**src/rtl/stopwatch_ctrl.sv**
```systemverilog
// Stopwatch controller: turns button pulses into the divider run level,
// counts divider ticks as BCD mm:ss, and drives a lap-freezable display value.
module stopwatch_ctrl #(
   parameter int unsigned MIN_LIMIT = 59
) (
   input  logic       clk,
   input  logic       rst,
   input  logic       btn_ss,
   input  logic       btn_lap,
   input  logic       btn_clr,
   input  logic       tick,
   output logic       div_st,
   output logic       running,
   output logic       lap_act,
   output logic       ovf,
   output logic [3:0] disp_mt,
   output logic [3:0] disp_mo,
   output logic [3:0] disp_st,
   output logic [3:0] disp_so
);

   typedef enum logic [1:0] {
      S_IDLE  = 2'd0,
      S_RUN   = 2'd1,
      S_PAUSE = 2'd2,
      S_LAP   = 2'd3
   } state_e;

   typedef struct packed {
      logic [3:0] mt;
      logic [3:0] mo;
      logic [3:0] st;
      logic [3:0] so;
   } tm_t;

   localparam logic [3:0] LIM_T = 4'(MIN_LIMIT / 10);
   localparam logic [3:0] LIM_O = 4'(MIN_LIMIT % 10);

   state_e state_q, state_d;
   tm_t    live_q, live_d;
   tm_t    snap_q, snap_d;
   tm_t    disp_q, disp_d;
   tm_t    live_inc;
   logic   wrap;
   logic   count_en;
   logic   div_st_q, div_st_d;
   logic   running_q, running_d;
   logic   lap_act_q, lap_act_d;
   logic   ovf_q, ovf_d;

   // State register
   always_ff @(posedge clk) begin
      if (rst) begin
         state_q <= S_IDLE;
      end else begin
         state_q <= state_d;
      end
   end

   // Next-state logic; btn_clr outranks btn_ss, which outranks btn_lap
   always_comb begin
      state_d = state_q;
      unique case (state_q)
         S_IDLE: begin
            if (btn_ss && !btn_clr) state_d = S_RUN;
         end
         S_RUN: begin
            if (btn_clr)      state_d = S_IDLE;
            else if (btn_ss)  state_d = S_PAUSE;
            else if (btn_lap) state_d = S_LAP;
         end
         S_LAP: begin
            if (btn_clr)      state_d = S_IDLE;
            else if (btn_ss)  state_d = S_PAUSE;
            else if (btn_lap) state_d = S_RUN;
         end
         S_PAUSE: begin
            if (btn_clr)      state_d = S_IDLE;
            else if (btn_ss)  state_d = S_RUN;
         end
         default: state_d = S_IDLE;
      endcase
   end

   // BCD increment of the live count with wrap at MIN_LIMIT:59
   always_comb begin
      live_inc = live_q;
      wrap     = 1'b0;
      if (live_q.so != 4'd9) begin
         live_inc.so = live_q.so + 4'd1;
      end else begin
         live_inc.so = '0;
         if (live_q.st != 4'd5) begin
            live_inc.st = live_q.st + 4'd1;
         end else begin
            live_inc.st = '0;
            if (live_q.mt == LIM_T && live_q.mo == LIM_O) begin
               live_inc.mt = '0;
               live_inc.mo = '0;
               wrap        = 1'b1;
            end else if (live_q.mo != 4'd9) begin
               live_inc.mo = live_q.mo + 4'd1;
            end else begin
               live_inc.mo = '0;
               live_inc.mt = live_q.mt + 4'd1;
            end
         end
      end
   end

   // Count/snapshot update; a clear discards any coincident tick
   always_comb begin
      count_en = tick && (state_q == S_RUN || state_q == S_LAP);
      live_d   = live_q;
      snap_d   = snap_q;
      ovf_d    = 1'b0;
      if (btn_clr && state_q != S_IDLE) begin
         live_d = '0;
      end else if (count_en) begin
         live_d = live_inc;
         ovf_d  = wrap;
      end
      if (state_q == S_RUN && state_d == S_LAP) begin
         snap_d = live_d;
      end
   end

   // Output logic: levels follow the next state, display lags the count by one cycle
   always_comb begin
      div_st_d  = (state_d == S_RUN) || (state_d == S_LAP);
      running_d = div_st_d;
      lap_act_d = (state_d == S_LAP);
      disp_d    = (state_q == S_LAP) ? snap_q : live_q;
   end

   always_ff @(posedge clk) begin
      if (rst) begin
         live_q    <= '0;
         snap_q    <= '0;
         disp_q    <= '0;
         div_st_q  <= 1'b0;
         running_q <= 1'b0;
         lap_act_q <= 1'b0;
         ovf_q     <= 1'b0;
      end else begin
         live_q    <= live_d;
         snap_q    <= snap_d;
         disp_q    <= disp_d;
         div_st_q  <= div_st_d;
         running_q <= running_d;
         lap_act_q <= lap_act_d;
         ovf_q     <= ovf_d;
      end
   end

   assign div_st  = div_st_q;
   assign running = running_q;
   assign lap_act = lap_act_q;
   assign ovf     = ovf_q;
   assign disp_mt = disp_q.mt;
   assign disp_mo = disp_q.mo;
   assign disp_st = disp_q.st;
   assign disp_so = disp_q.so;

endmodule

```
**config.mk**
```make
export PLATFORM = asap7
export DESIGN_NAME = stopwatch_ctrl
export DESIGN_NICKNAME = d
export VERILOG_FILES = /design/src/rtl/stopwatch_ctrl.sv
export SDC_FILE = /design/constraint.sdc
export NUM_CORES = 1
export LEC_CHECK = 0
export ABC_AREA = 1
export BUFFER_PORTS_ARGS = -buffer_cell BUFx2_ASAP7_75t_R
export CELL_PAD_IN_SITES_DETAIL_PLACEMENT = 2
export CELL_PAD_IN_SITES_GLOBAL_PLACEMENT = 2
export CORE_ASPECT_RATIO = 0.9
export CORE_MARGIN = 2.5
export CORE_UTILIZATION = 41
export CORNER = WC
export CTS_CLUSTER_SIZE = 30
export DETAILED_ROUTE_END_ITERATION = 10
export GPL_ROUTABILITY_DRIVEN = 1
export GPL_TIMING_DRIVEN = 0
export PLACE_DENSITY = 0.84
export SKIP_CTS_REPAIR_TIMING = 1
export SYNTH_ARGS = -nofsm -noshare
export SYNTH_HDL_FRONTEND = slang
export SYNTH_SLANG_ARGS = --single-unit
export TNS_END_PERCENT = 50
```
**constraint.sdc**
```tcl
# times in ps, capacitances in fF
create_clock -name clk -period 990 [get_ports clk]
set_input_delay 99 -clock clk [delete_from_list [all_inputs] [get_ports clk]]
set_output_delay 99 -clock clk [all_outputs]
set_load 5 [all_outputs]
```
# == After elaboration in Yosys (flattened, before gate mapping) ==
# Index checks and enable logic that the tools add are counted.
# word_totals
regBits,53
latchBits,0
mem_bits_rw,0
mem_bits_ro,0
in_bits,6
output_inout_bits,20
word_cells,63
n_memories,0
# op_classes
addsub,4
mul,0
div,0
magnitude_cmp,0
n_eq_ne,10
shift,0
n_mux,21
n_bitwise,1
reduce_logical,11
# op_table
cell,count
2-to-1 mux 16 bit,3
2-to-1 mux 2 bit,9
adder 4 x 1 -> 4 bit (second input constant),4
2-to-1 mux 4 bit,4
2-to-1 mux 8 bit,2
2-to-1 mux 12 bit,1
inequality test 4 bit (second input constant),2
one-hot mux 2 bit (4 select lines),1
== test 2 bit (second input constant),3
logical AND 1 bit,5
OR reduction 5 bit,1
== test 2 x 1 -> 1 bit (second input constant),2
== test 4 x 3 -> 1 bit (second input constant),1
== test 4 bit (second input constant),1
inequality test 4 x 3 -> 1 bit (second input constant),1
logical NOT 2 bit,1
logical OR 1 bit,2
nonzero test 2 bit,1
logical NOT 1 bit,1
2-to-1 mux 1 bit,1
inverter 1 bit,1

# == Longest topological paths before layout ==
# Gate-level depths: netlist (run 1).
# depth
ltp_word,7
depth_mapped,8
depth_no_buf,8

# == Worst setup path before layout (run 1) ==
# No wires, ideal clock.
# synth_timing
kind,reg2reg
startpoint,register state_q[0]
endpoint,register snap_q[6] in the netlist's numbering
setup_ps,30.0
arrival_ps,374.6
required_time_ps,960.0
setup_slack_ps,585.4
stages_incl_launch_ff,8
path_cell_list,DFFHQNx1 INVx5 NAND3x2 NOR2x2 NAND2x1 NOR2x1 OR3x2 AOI21x1
# synth_between
elab_chain_len,6
elab_cells_between_ends,22
cone_classes,4 x eq/ne; 12 x mux; 6 x reduce/logical
# synth_rtl
item,line_no,rtl
from (decl),39,"state_e state_q, state_d;"
from (signal assigned),56,state_q <= state_d;
2-to-1 mux 2 bit (on tied branches),"75, 70",
2-to-1 mux 2 bit (on tied branches),"74, 69",
2-to-1 mux 2 bit (on tied branches),"73, 68",
one-hot mux 2 bit (4 select lines),63,unique case (state_q)
== test 2 bit,123,if (state_q == S_RUN && state_d == S_LAP) begin
logical AND 1 bit,123,
to (signal assigned),147,snap_q <= snap_d;
to (decl),41,"tm_t snap_q, snap_d;"
# Parallel ways exist; a longest one is shown, timed or not.
# A chain may end at the register's enable or synchronous reset.

# == Worst setup path after layout (run 1) ==
# layout_timing
startpoint,register live_q[4] in the netlist's numbering
endpoint,register snap_q[12] in the netlist's numbering
# layout_between
elab_chain_len,5
# layout_rtl
item,line_no,rtl
from (decl),40,"tm_t live_q, live_d;"
from (signal assigned),146,live_q <= live_d;
inequality test 4 x 3 -> 1 bit,93,if (live_q.st != 4'd5) begin
2-to-1 mux 8 bit,93,
2-to-1 mux 12 bit,89,if (live_q.so != 4'd9) begin
2-to-1 mux 16 bit,119,end else if (count_en) begin
2-to-1 mux 16 bit,117,if (btn_clr && state_q != S_IDLE) begin
# Every way passes these cells.

==> flow_metrics.py, run 1 <==
metrics = {
    "logic_synthesis": {
        "synth.distinct_cells": 29,
        "synth-seq-cells": 52,
        "synth_flop_cell": "DFFHQNx1",
        "async_flop_share_pct": 0,
        "synth_comb_area_leader": "simple AND/OR/NAND/NOR gates",
        "synthSimpleGateAreaFrac_pct": 28.0,
        "synthAdderAreaFrac_pct": 0,
        "syn_nets": 324,
        "yosysWarnings": 1,
        "postSynthCellCount": 318,
        "synth_seq_area_share_pct": 39.5,
        "syn_area_um2": 38.4,
        "avgSynthCellArea_um2": 0.121,
        "synth_xor_area_share_pct": 0.417,
        "synth-compound-area-share_pct": 19.2,
    },
    "critical_path": {
        "rr_startpoint": "live_q[4]",
        "crit_fanout": 7,
        "worst-setup-path-type": "register to register",
        "start_kind": "register",
        "critPathRequiredTime_ps": 1055,
        "cp.arrival_ps": 516,
        "worstReg2RegEnd": "snap_q[12]",
        "worstSetupEndpointType": "register",
        "ff2ff_setup_slack_ps": 539,
        "r2r.worst_path.cells": 8,
    },
    "cells_and_area": {
        "stdcell_count": 417,
        "drive_gt1_share_pct": 27.9,
        "nNetsFinal": 356,
        "fin_util_pct": 47.3,
        "final.fill_count": 621,
        "n_antenna_cell": 0,
        "syn2layout_area_growth_pct": 11.5,
    },
    "floorplan": {
        "core_area_um2": 90.5,
        "boundaryPins": 26,
        "die_area_um2": 216,
        "dieWidth_um": 15.2,
        "rows": 33,
        "start_util_pct": 42.5,
        "die_h_um": 14.2,
    },
    "clock_tree": {
        "cts_tree": "done",
        "cts_made_buffers": 5,
        "cts.sinks": 52,
        "insertion_delay_ps": 90,
        "root_buffer": "BUFx2",
        "clk_path_buf_depth": 2,
        "htreeDepth": 2,
        "cts.clk_slew.worst_paths_ps": 77,
    },
    "power": {
        "p_comb_share_pct": 5.9,
        "ir_worst_vdd_mv": 0.649,
        "p_sw_mw": 0.0194,
        "leakagePower_nw": 559,
        "p_int_mw": 0.0568,
        "p_sw_share_pct": 25.3,
        "p_seq_share_pct": 64.2,
        "pwr-share-clk_pct": 29.8,
        "power_density_nw_per_um2": 1790,
    },
    "timing": {
        "fin_crit_ps": 451,
        "rsz0062_at_grt": "false",
        "slew_headroom_pct": 52.8,
        "final.setup.worst_slack_ps": 539,
        "fin_skew_ps": 10.2,
        "final_max_slew_viol_count": 0,
        "setup_viol": 0,
        "worst_pin_slew_ps": 151,
        "finalSetupTns_ps": 0,
        "fmax_mhz": 2220,
        "report.final.hold_viol_count": 0,
        "min_period_over_period_pct": 45.6,
    },
    "drt": {
        "wl_m2_um": 352,
        "routed.top_layer": "M6",
        "avgViaCountPerCell": 6.12,
        "final_antenna_net_count": 0,
        "drt-total-wl_um": 807,
        "drc_errors": 0,
        "drt_iter0_markers": 80,
        "dr_wl_m4_um": 40,
        "vias": 2551,
        "dr.pass1.iters": 2,
        "wl_per_cell_um": 1.94,
        "route.m3.wl_um": 386,
    },
    "min_path": {
        "worstHoldPathType": "primary input to register",
        "holdPathEnd": "state_q[0]",
        "worstHoldPathCells": 3,
        "hp-start": "btn_ss",
    },
    "place": {
        "placed_cells": 409,
        "place_congestion": 0.530,
        "place_ws_ps": 557,
        "io_buffers": 25,
        "hpwlAfterDp_um": 622,
    },
    "run_status": {
        "outcome": "finished clean",
    },
    "global_route": {
        "grt.total_usage_pct": 4.78,
        "grt_pass1_vias": 2556,
        "grt_max_degree": 17,
        "overflow": 0,
        "grt_pass1_wl_mm": 1.30,
    },
    "flow_run": {
        "maxCapViolCount": 0,
    },
}
[worst max-delay path, stage by stage (launching register included)]
cell and delay (ps):
DFFHQNx1 127, INVx1 38, NAND2x1 26, NOR2x1 61, NAND2x2 64, NOR2x1 38
NOR2x1 22, NAND2x1 23, OAI22x1 23
[kinds of logic after synthesis]
| kind of cell | after synthesis |
|---|---|
| and+or+nand+nor | 109 |
| DFF | 52 |
| AOI/OAI and AO/OA | 65 |
| xor gates and xnor gates | 1 |
| buffers and inverters | 91 |
[layout make-up]
cell class,instances,area (µm²),area share (%)
Multi-Input combinational cell,175,18.3,42.8
Tap cell,66,1.92,4.49
Buffer,29,2.14,5.01
Clock inverter,2,0.175,0.409
Inverter,62,2.78,6.50
Timing Repair Buffer,25,1.82,4.26
Clock buffer,6,0.481,1.12
Sequential cell,52,15.2,35.4
[worst max path at each step]
stage,from,to,slack [ps],cells past startpoint
finish,live_q[4],snap_q[12],539,8
global route,live_q[4],snap_q[12],519,8
CTS,live_q[4],snap_q[12],539,8
detailed placement,live_q[4],snap_q[12],557,8
global placement,live_q[4],snap_q[12],561,8
floorplan,state_q[0],snap_q[6],585,7
[placed cells by master (no fill, tap or decap), drive strengths merged]
cell,count
OAI21,13
OR2,1
AND4,1
XOR2,1
OR4,1
AOI22,2
NAND3,4
OAI22,5
NOR3,5
AOI21,13
NOR2,32
BUF,60
AND2,5
DFFHQN,52
OR3,6
AO21,11
NAND2,46
AND5,1
OA211,16
INV,64
AND3,7
OA21,5
[cells in the mapped netlist (3+ instances only)]
master / number / share of area (%)
INVx1: 60 / 6.8
DFFHQNx1: 52 / 39
NAND2x1: 45 / 10
NOR2x1: 31 / 7.1
BUFx2: 27 / 5.1
OA211x2: 16 / 4.9
AOI21x1: 13 / 3.9
OAI21x1: 13 / 3.9
AO21x1: 11 / 2.5
AND3x1: 7 / 1.6
AND2x2: 5 / 1.1
NOR3x1: 5 / 2.1
OA21x2: 5 / 1.3
OAI22x1: 5 / 1.9
OR3x1: 5 / 1.1
NAND3x2: 3 / 2.3
[flip-flops by register name (all words and copies together) (netlist names), 2 cells and up]
signal   count
snap_q      16
disp_st      4
disp_mt      4
state_q      2
live_q      16
disp_so      4
disp_mo      4
[stage by stage]
| stage | power, mW | hold WS, ps | instance area, µm² |
|---|---|---|---|
| floorplan | 0.0547 | 73.4 | 38.4 |
| global placement | 0.0559 | 76.0 | 42.2 |
| detailed placement | 0.0560 | 76.9 | 42.2 |
| CTS | 0.0771 | 34.1 | 42.8 |
| global route | 0.0789 | 28.3 | 42.8 |
| finish | 0.0768 | 33.4 | 42.8 |
[routing by layer]
metal / vias up / GRT usage [%]
M1: 1040 / -
M2: 1402 / 10.6
M3: 85 / 9.93
M4: 22 / 1.10
M5: 2 / 1.36
M6: 0 / 0
M7: - / 0
[power groups by stage]
stage	clock [mW]	sequential (mW)	combinational [mW]
final	0.0229	0.0493	0.00455
after CTS	0.0231	0.0493	0.00461
after global routing	0.0247	0.0494	0.00480
after floorplan	0	0.0513	0.00336
after detailed placement	0	0.0514	0.00460
after global placement	0	0.0514	0.00454
Note: power is estimated with default switching activity, not from simulation.
==> run 2: changes to the inputs <==
- ABC_AREA: 1 -> 0
- CORE_UTILIZATION: 41 -> 39
- PLACE_DENSITY: 0.84 -> 0.8
- clock period: 990 -> 448 ps (I/O delays scaled with it)
==> run 2 against run 1 <==
Hold slack worse by 19 ps. Die area is 0.93% lower. Register-to-register slack worse by 520 ps. Critical endpoint is now snap_q[10]. Synthesized cell count is 12% lower. Global-route usage is 0.13 points lower. Fmax is 6.2% higher. First-iteration DRC count is 13% lower. Synthesized area is 6.2% lower. Clock skew is 0.34 ps lower. Wire length is 1.7% higher. Via count is 3.4% lower. Utilization is 2.2 points lower.
==> flow_metrics.py, run 2 <==
metrics = {
    "critical_path": {
        "r2r.worst_path.cells": 6,
        "worst-setup-path-type": "register to register",
        "worstSetupEndpointType": "register",
        "start_kind": "register",
        "critPathRequiredTime_ps": 518,
        "cp.arrival_ps": 495,
        "crit_fanout": 6,
    },
    "cells_and_area": {
        "final_common_cell": "BUFx2",
        "nNetsFinal": 317,
        "syn2layout_area_growth_pct": 12.2,
        "biggestRegsByFlops": "live_q (16), snap_q (16)",
        "n_antenna_cell": 0,
        "layout_common_cells": "BUFx2, DFFHQNx1, INVx1",
        "drive_gt1_share_pct": 37.0,
    },
    "logic_synthesis": {
        "netlist_top_cells_count": "DFFHQNx1, INVx1, BUFx2, NAND2x1, OA211x2",
        "synth.distinct_cells": 38,
        "yosysWarnings": 1,
        "netlist.area_leader.share_pct": 42.1,
        "netlist_top_cells_area": "DFFHQNx1, NAND2x1, BUFx2",
        "avgSynthCellArea_um2": 0.129,
        "synth_comb_area_leader": "simple AND/OR/NAND/NOR gates",
        "synth-compound-area-share_pct": 19.7,
        "synthAdderAreaFrac_pct": 0,
        "synth_seq_area_share_pct": 42.1,
        "synth_xor_area_share_pct": 2.31,
        "synthSimpleGateAreaFrac_pct": 23.6,
        "synth.most_common_cell": "DFFHQNx1",
        "syn_nets": 285,
        "yosysTopAreaCell": "DFFHQNx1",
        "async_flop_share_pct": 0,
        "postSynthCellCount": 279,
        "synth_flop_cell": "DFFHQNx1",
        "synth-seq-cells": 52,
        "syn_area_um2": 36.0,
    },
    "min_path": {
        "worstHoldPathType": "primary input to register",
        "worstHoldPathCells": 3,
    },
    "global_route": {
        "grt_pass1_vias": 2354,
        "grt_pass1_wl_mm": 1.25,
        "grt_max_degree": 15,
        "overflow": 0,
        "grt.total_usage_pct": 4.65,
    },
    "run_status": {
        "outcome": "finished clean",
    },
    "timing": {
        "setup_viol": 0,
        "worst_pin_slew_ps": 136,
        "fmax_mhz": 2350,
        "fin_crit_ps": 425,
        "fin_skew_ps": 9.86,
        "rsz0062_at_grt": "false",
        "holdWs_ps": 14.0,
        "finalSetupTns_ps": 0,
        "report.final.hold_viol_count": 0,
        "final_max_slew_viol_count": 0,
        "min_period_over_period_pct": 94.9,
        "slew_headroom_pct": 57.4,
    },
    "drt": {
        "vias": 2463,
        "dr.pass1.iters": 4,
        "wl_per_cell_um": 2.18,
        "drt_iter0_markers": 70,
        "drc_errors": 0,
        "final_antenna_net_count": 0,
        "drt-total-wl_um": 821,
        "avgViaCountPerCell": 6.53,
    },
    "floorplan": {
        "die_area_um2": 214,
        "core_area_um2": 89.5,
        "start_util_pct": 40.3,
        "dieWidth_um": 15.1,
        "die_h_um": 14.1,
        "rows": 33,
        "boundaryPins": 26,
    },
    "place": {
        "hpwlAfterDp_um": 603,
        "io_buffers": 23,
        "place_congestion": 0.558,
    },
    "clock_tree": {
        "cts_tree": "done",
        "htreeDepth": 2,
        "clk_path_buf_depth": 2,
        "cts.clk_slew.worst_paths_ps": 69,
        "insertion_delay_ps": 87,
        "cts_made_buffers": 5,
        "cts.sinks": 52,
        "root_buffer": "BUFx2",
    },
    "power": {
        "power_density_nw_per_um2": 4200,
        "leakagePower_nw": 546,
        "ir_worst_vdd_mv": 1.23,
    },
    "flow_run": {
        "maxCapViolCount": 0,
    },
}
## run 2: changes by cell type after synthesis, moves of 6 or more
cell     delta
NAND2x1    -20
AND2x2      +6
OAI21x1     -9
AOI21x1    -11
NOR2x1     -18
INVx1      -23
## run 2: worst paths after layout
path	startpoint	endpoint	slack, ps
setup / recovery	live_q[4]	snap_q[10]	23
hold / removal	btn_clr	state_q[0]	14
setup reg to reg	live_q[4]	snap_q[10]	23
hold reg to reg	snap_q[4]	snap_q[4]	79
## run 2: logic make-up after synthesis
| group | Yosys count |
|---|---|
| AO/OA/AOI/OAI | 58 |
| XOR/XNOR | 5 |
| flip-flops | 52 |
| buffers and inverters | 74 |
| AND/OR/NAND/NOR | 90 |
## run 2: where the power goes
group          total, mW  internal, mW  switching, mW  leakage (nW)
logic             0.0104       0.00340        0.00659           405
registers          0.109         0.108       0.000382           131
clock network     0.0506        0.0181         0.0326          9.90
total              0.170         0.130         0.0395           546
## run 2: through the flow
step                util, %  setup WS [ps]  cells  cell area [µm²]  power [mW]
floorplan                 -           59.5    279             36.0       0.121
global placement       44.3           35.8    368             39.6       0.124
detailed placement     44.3           35.3    368             39.6       0.124
CTS                    45.0           23.2    375             40.3       0.171
global route           45.2           5.48    377             40.4       0.175
finish                 45.2           22.9    377             40.4       0.170
## run 2: worst max-delay path, cell delays in order, from the launching register on
cell and delay [ps]:
DFFHQNx1 116, INVx1 42, AND4x1 68, AND4x1 74, AO21x1 43, AO32x1 38, BUFx2 27
## run 2: layer usage
layer  vias up  routed length [µm]  part of all wire [%]  global-route usage [%]
M1         994                   -                     -                       -
M2        1367                 363                    44                    10.3
M3          85                 379                    46                    9.17
M4          17                  60                   7.3                    1.94
M5           0                  17                   2.1                    1.10
M6           0                   0                     0                       0
M7           -                   0                     0                       0
## run 2: area by class of cell
cell class	count	area, µm²
Buffer	32	2.51
Clock buffer	7	0.642
Fill cell	581	49.1
Inverter	42	1.95
Multi-Input combinational cell	153	16.4
Sequential cell	52	15.2
Tap cell	66	1.92
Timing Repair Buffer	25	1.82
==> run 3: changes to the inputs <==
--- a/config.mk
+++ b/config.mk
@@ -7,5 +7,5 @@
 export LEC_CHECK = 0
 export ABC_AREA = 0
-export BUFFER_PORTS_ARGS = -buffer_cell BUFx2_ASAP7_75t_R
+export BUFFER_PORTS_ARGS = -buffer_cell BUFx3_ASAP7_75t_R
 export CELL_PAD_IN_SITES_DETAIL_PLACEMENT = 2
 export CELL_PAD_IN_SITES_GLOBAL_PLACEMENT = 2
==> constraint.sdc (replaced) <==
# times in ps, capacitances in fF
create_clock -name clk -period 448 [get_ports clk]
set_input_delay 89.6 -clock clk [delete_from_list [all_inputs] [get_ports clk]]
set_output_delay 89.6 -clock clk [all_outputs]
set_load 5 [all_outputs]
==> run 3 against run 2 <==
Fmax down 0.18%. Final cell count is 0.27% lower. Wire length shrank 0.37%. Design area rose by 1.1%. Critical path type unchanged. Clock power is 22% higher.
==> flow_metrics.py, run 3 (synthesis results as in run 2) <==
metrics = {
    "run_status": {
        "outcome": "finished clean",
    },
    "place": {
        "hpwlAfterDp_um": 598,
        "io_buffers": 23,
        "place_area_um2": 40.0,
        "place_congestion": 0.563,
    },
    "floorplan": {
        "core_area_um2": 89.5,
        "boundaryPins": 26,
        "dieWidth_um": 15.1,
        "rows": 33,
        "start_util_pct": 40.3,
        "die_area_um2": 214,
        "die_h_um": 14.1,
    },
    "critical_path": {
        "cp_top_family": "simple AND/OR/NAND/NOR gates",
        "slowest_delay_ps": 117,
        "worstReg2RegEnd": "snap_q[10]",
        "start_kind": "register",
        "worstSetupEndpointType": "register",
        "worst-setup-path-type": "register to register",
        "cp.arrival_ps": 496,
        "worstPathCellList": "INVx1 > AND4x1 > AND4x1 > AO21x1 > AO32x1 > BUFx2",
        "crit_fanout": 6,
        "crit_path_frequent_cell": "AND4x1",
        "rr_startpoint": "live_q[4]",
        "critPathRequiredTime_ps": 518,
        "crit_path_top_delay_cell": "DFFHQNx1",
        "path_buf_inv": 2,
        "r2r.worst_path.cells": 6,
        "ff2ff_setup_slack_ps": 22,
    },
    "clock_tree": {
        "cts_made_buffers": 5,
        "htreeDepth": 2,
        "cts_tree": "done",
        "cts.sinks": 52,
        "insertion_delay_ps": 88,
        "cts.clk_slew.worst_paths_ps": 70,
        "root_buffer": "BUFx2",
        "clk_path_buf_depth": 2,
    },
    "global_route": {
        "gr-usage-m2_pct": 10.8,
        "grt_max_degree": 16,
        "grt.total_usage_pct": 4.79,
        "grt_pass1_vias": 2458,
        "top_usage_layer": "M2",
        "grt.m3_usage_pct": 9.23,
        "grtUsagem4_pct": 2.03,
        "grt_pass1_wl_mm": 1.31,
        "overflow": 0,
    },
    "timing": {
        "rsz0062_at_grt": "false",
        "fin_crit_ps": 426,
        "slew_headroom_pct": 60.7,
        "holdWs_ps": 39.2,
        "fin_skew_ps": 9.68,
        "fmax_mhz": 2350,
        "finalSetupTns_ps": 0,
        "report.final.hold_viol_count": 0,
        "min_period_over_period_pct": 95.1,
        "worst_pin_slew_ps": 126,
        "final_max_slew_viol_count": 0,
        "setup_viol": 0,
    },
    "cells_and_area": {
        "layout_common_cells": "DFFHQNx1, INVx1, BUFx2",
        "nNetsFinal": 315,
        "n_antenna_cell": 0,
        "final_area_um2": 40.9,
        "biggestRegsByFlops": "live_q (16), snap_q (16)",
        "drive_gt1_share_pct": 36.8,
        "syn2layout_area_growth_pct": 13.4,
        "final_common_cell": "DFFHQNx1",
    },
    "min_path": {
        "holdPathEnd": "state_q[1]",
        "worstHoldPathType": "primary input to register",
        "worstHoldPathCells": 2,
        "hp-start": "btn_clr",
    },
    "drt": {
        "wl_per_cell_um": 2.18,
        "route.m3.wl_um": 377,
        "wl_m2_um": 353,
        "final_antenna_net_count": 0,
        "drt_iter0_markers": 75,
        "drc_errors": 0,
        "dr_wl_m4_um": 66,
        "drt-total-wl_um": 818,
        "vias": 2525,
        "avgViaCountPerCell": 6.72,
        "dr.pass1.iters": 3,
    },
    "power": {
        "power_density_nw_per_um2": 4430,
        "ir_worst_vdd_mv": 1.35,
        "leakagePower_nw": 571,
    },
    "flow_run": {
        "maxCapViolCount": 0,
    },
}
==> run 3: area by class of cell <==
cell class / count / area, µm²
tap: 66 / 1.92
timing repair buffer: 23 / 2.01
sequential: 52 / 15.2
inverter: 42 / 1.95
fill: 583 / 48.6
buffer: 32 / 2.51
multi-input combinational: 153 / 16.4
clock buffer: 8 / 0.889
==> run 3: worst max path at each step <==
| stage | from | end | slack [ps] | cells after the start |
|---|---|---|---|---|
| 3_3_place_gp | btn_clr | snap_q[10] | 14 | 6 |
| 5_1_grt | live_q[2] | snap_q[11] | 10 | 7 |
| 3_5_place_dp | btn_clr | snap_q[11] | 12 | 6 |
| 2_1_floorplan | live_q[2] | snap_q[11] | 60 | 7 |
| 6_report | live_q[4] | snap_q[10] | 22 | 6 |
| 4_1_cts | live_q[4] | snap_q[10] | 26 | 6 |
==> run 3: per-stage QoR <==
step / worst slack [ps] / std cells / power [mW] / util, %
global placement: 14.1 / 368 / 0.124 / 44.7
detailed placement: 11.7 / 368 / 0.124 / 44.7
CTS: 25.9 / 376 / 0.182 / 45.7
floorplan: 59.5 / 279 / 0.121 / -
finish: 22.2 / 376 / 0.181 / 45.7
global route: 10.2 / 376 / 0.186 / 45.7
==> run 3: power by group <==
group	internal (mW)	leakage, nW	switching [mW]
combinational	0.00354	425	0.00656
clock	0.0269	15.1	0.0347
sequential	0.108	131	0.000386
==> run 3: routing by layer <==
layer / share of wire (%) / vias to the layer above
M4: 8.1 / 22
M5: 2.6 / 0
M3: 46 / 94
M1: - / 989
M7: 0 / -
M2: 43 / 1420
M6: 0 / 0
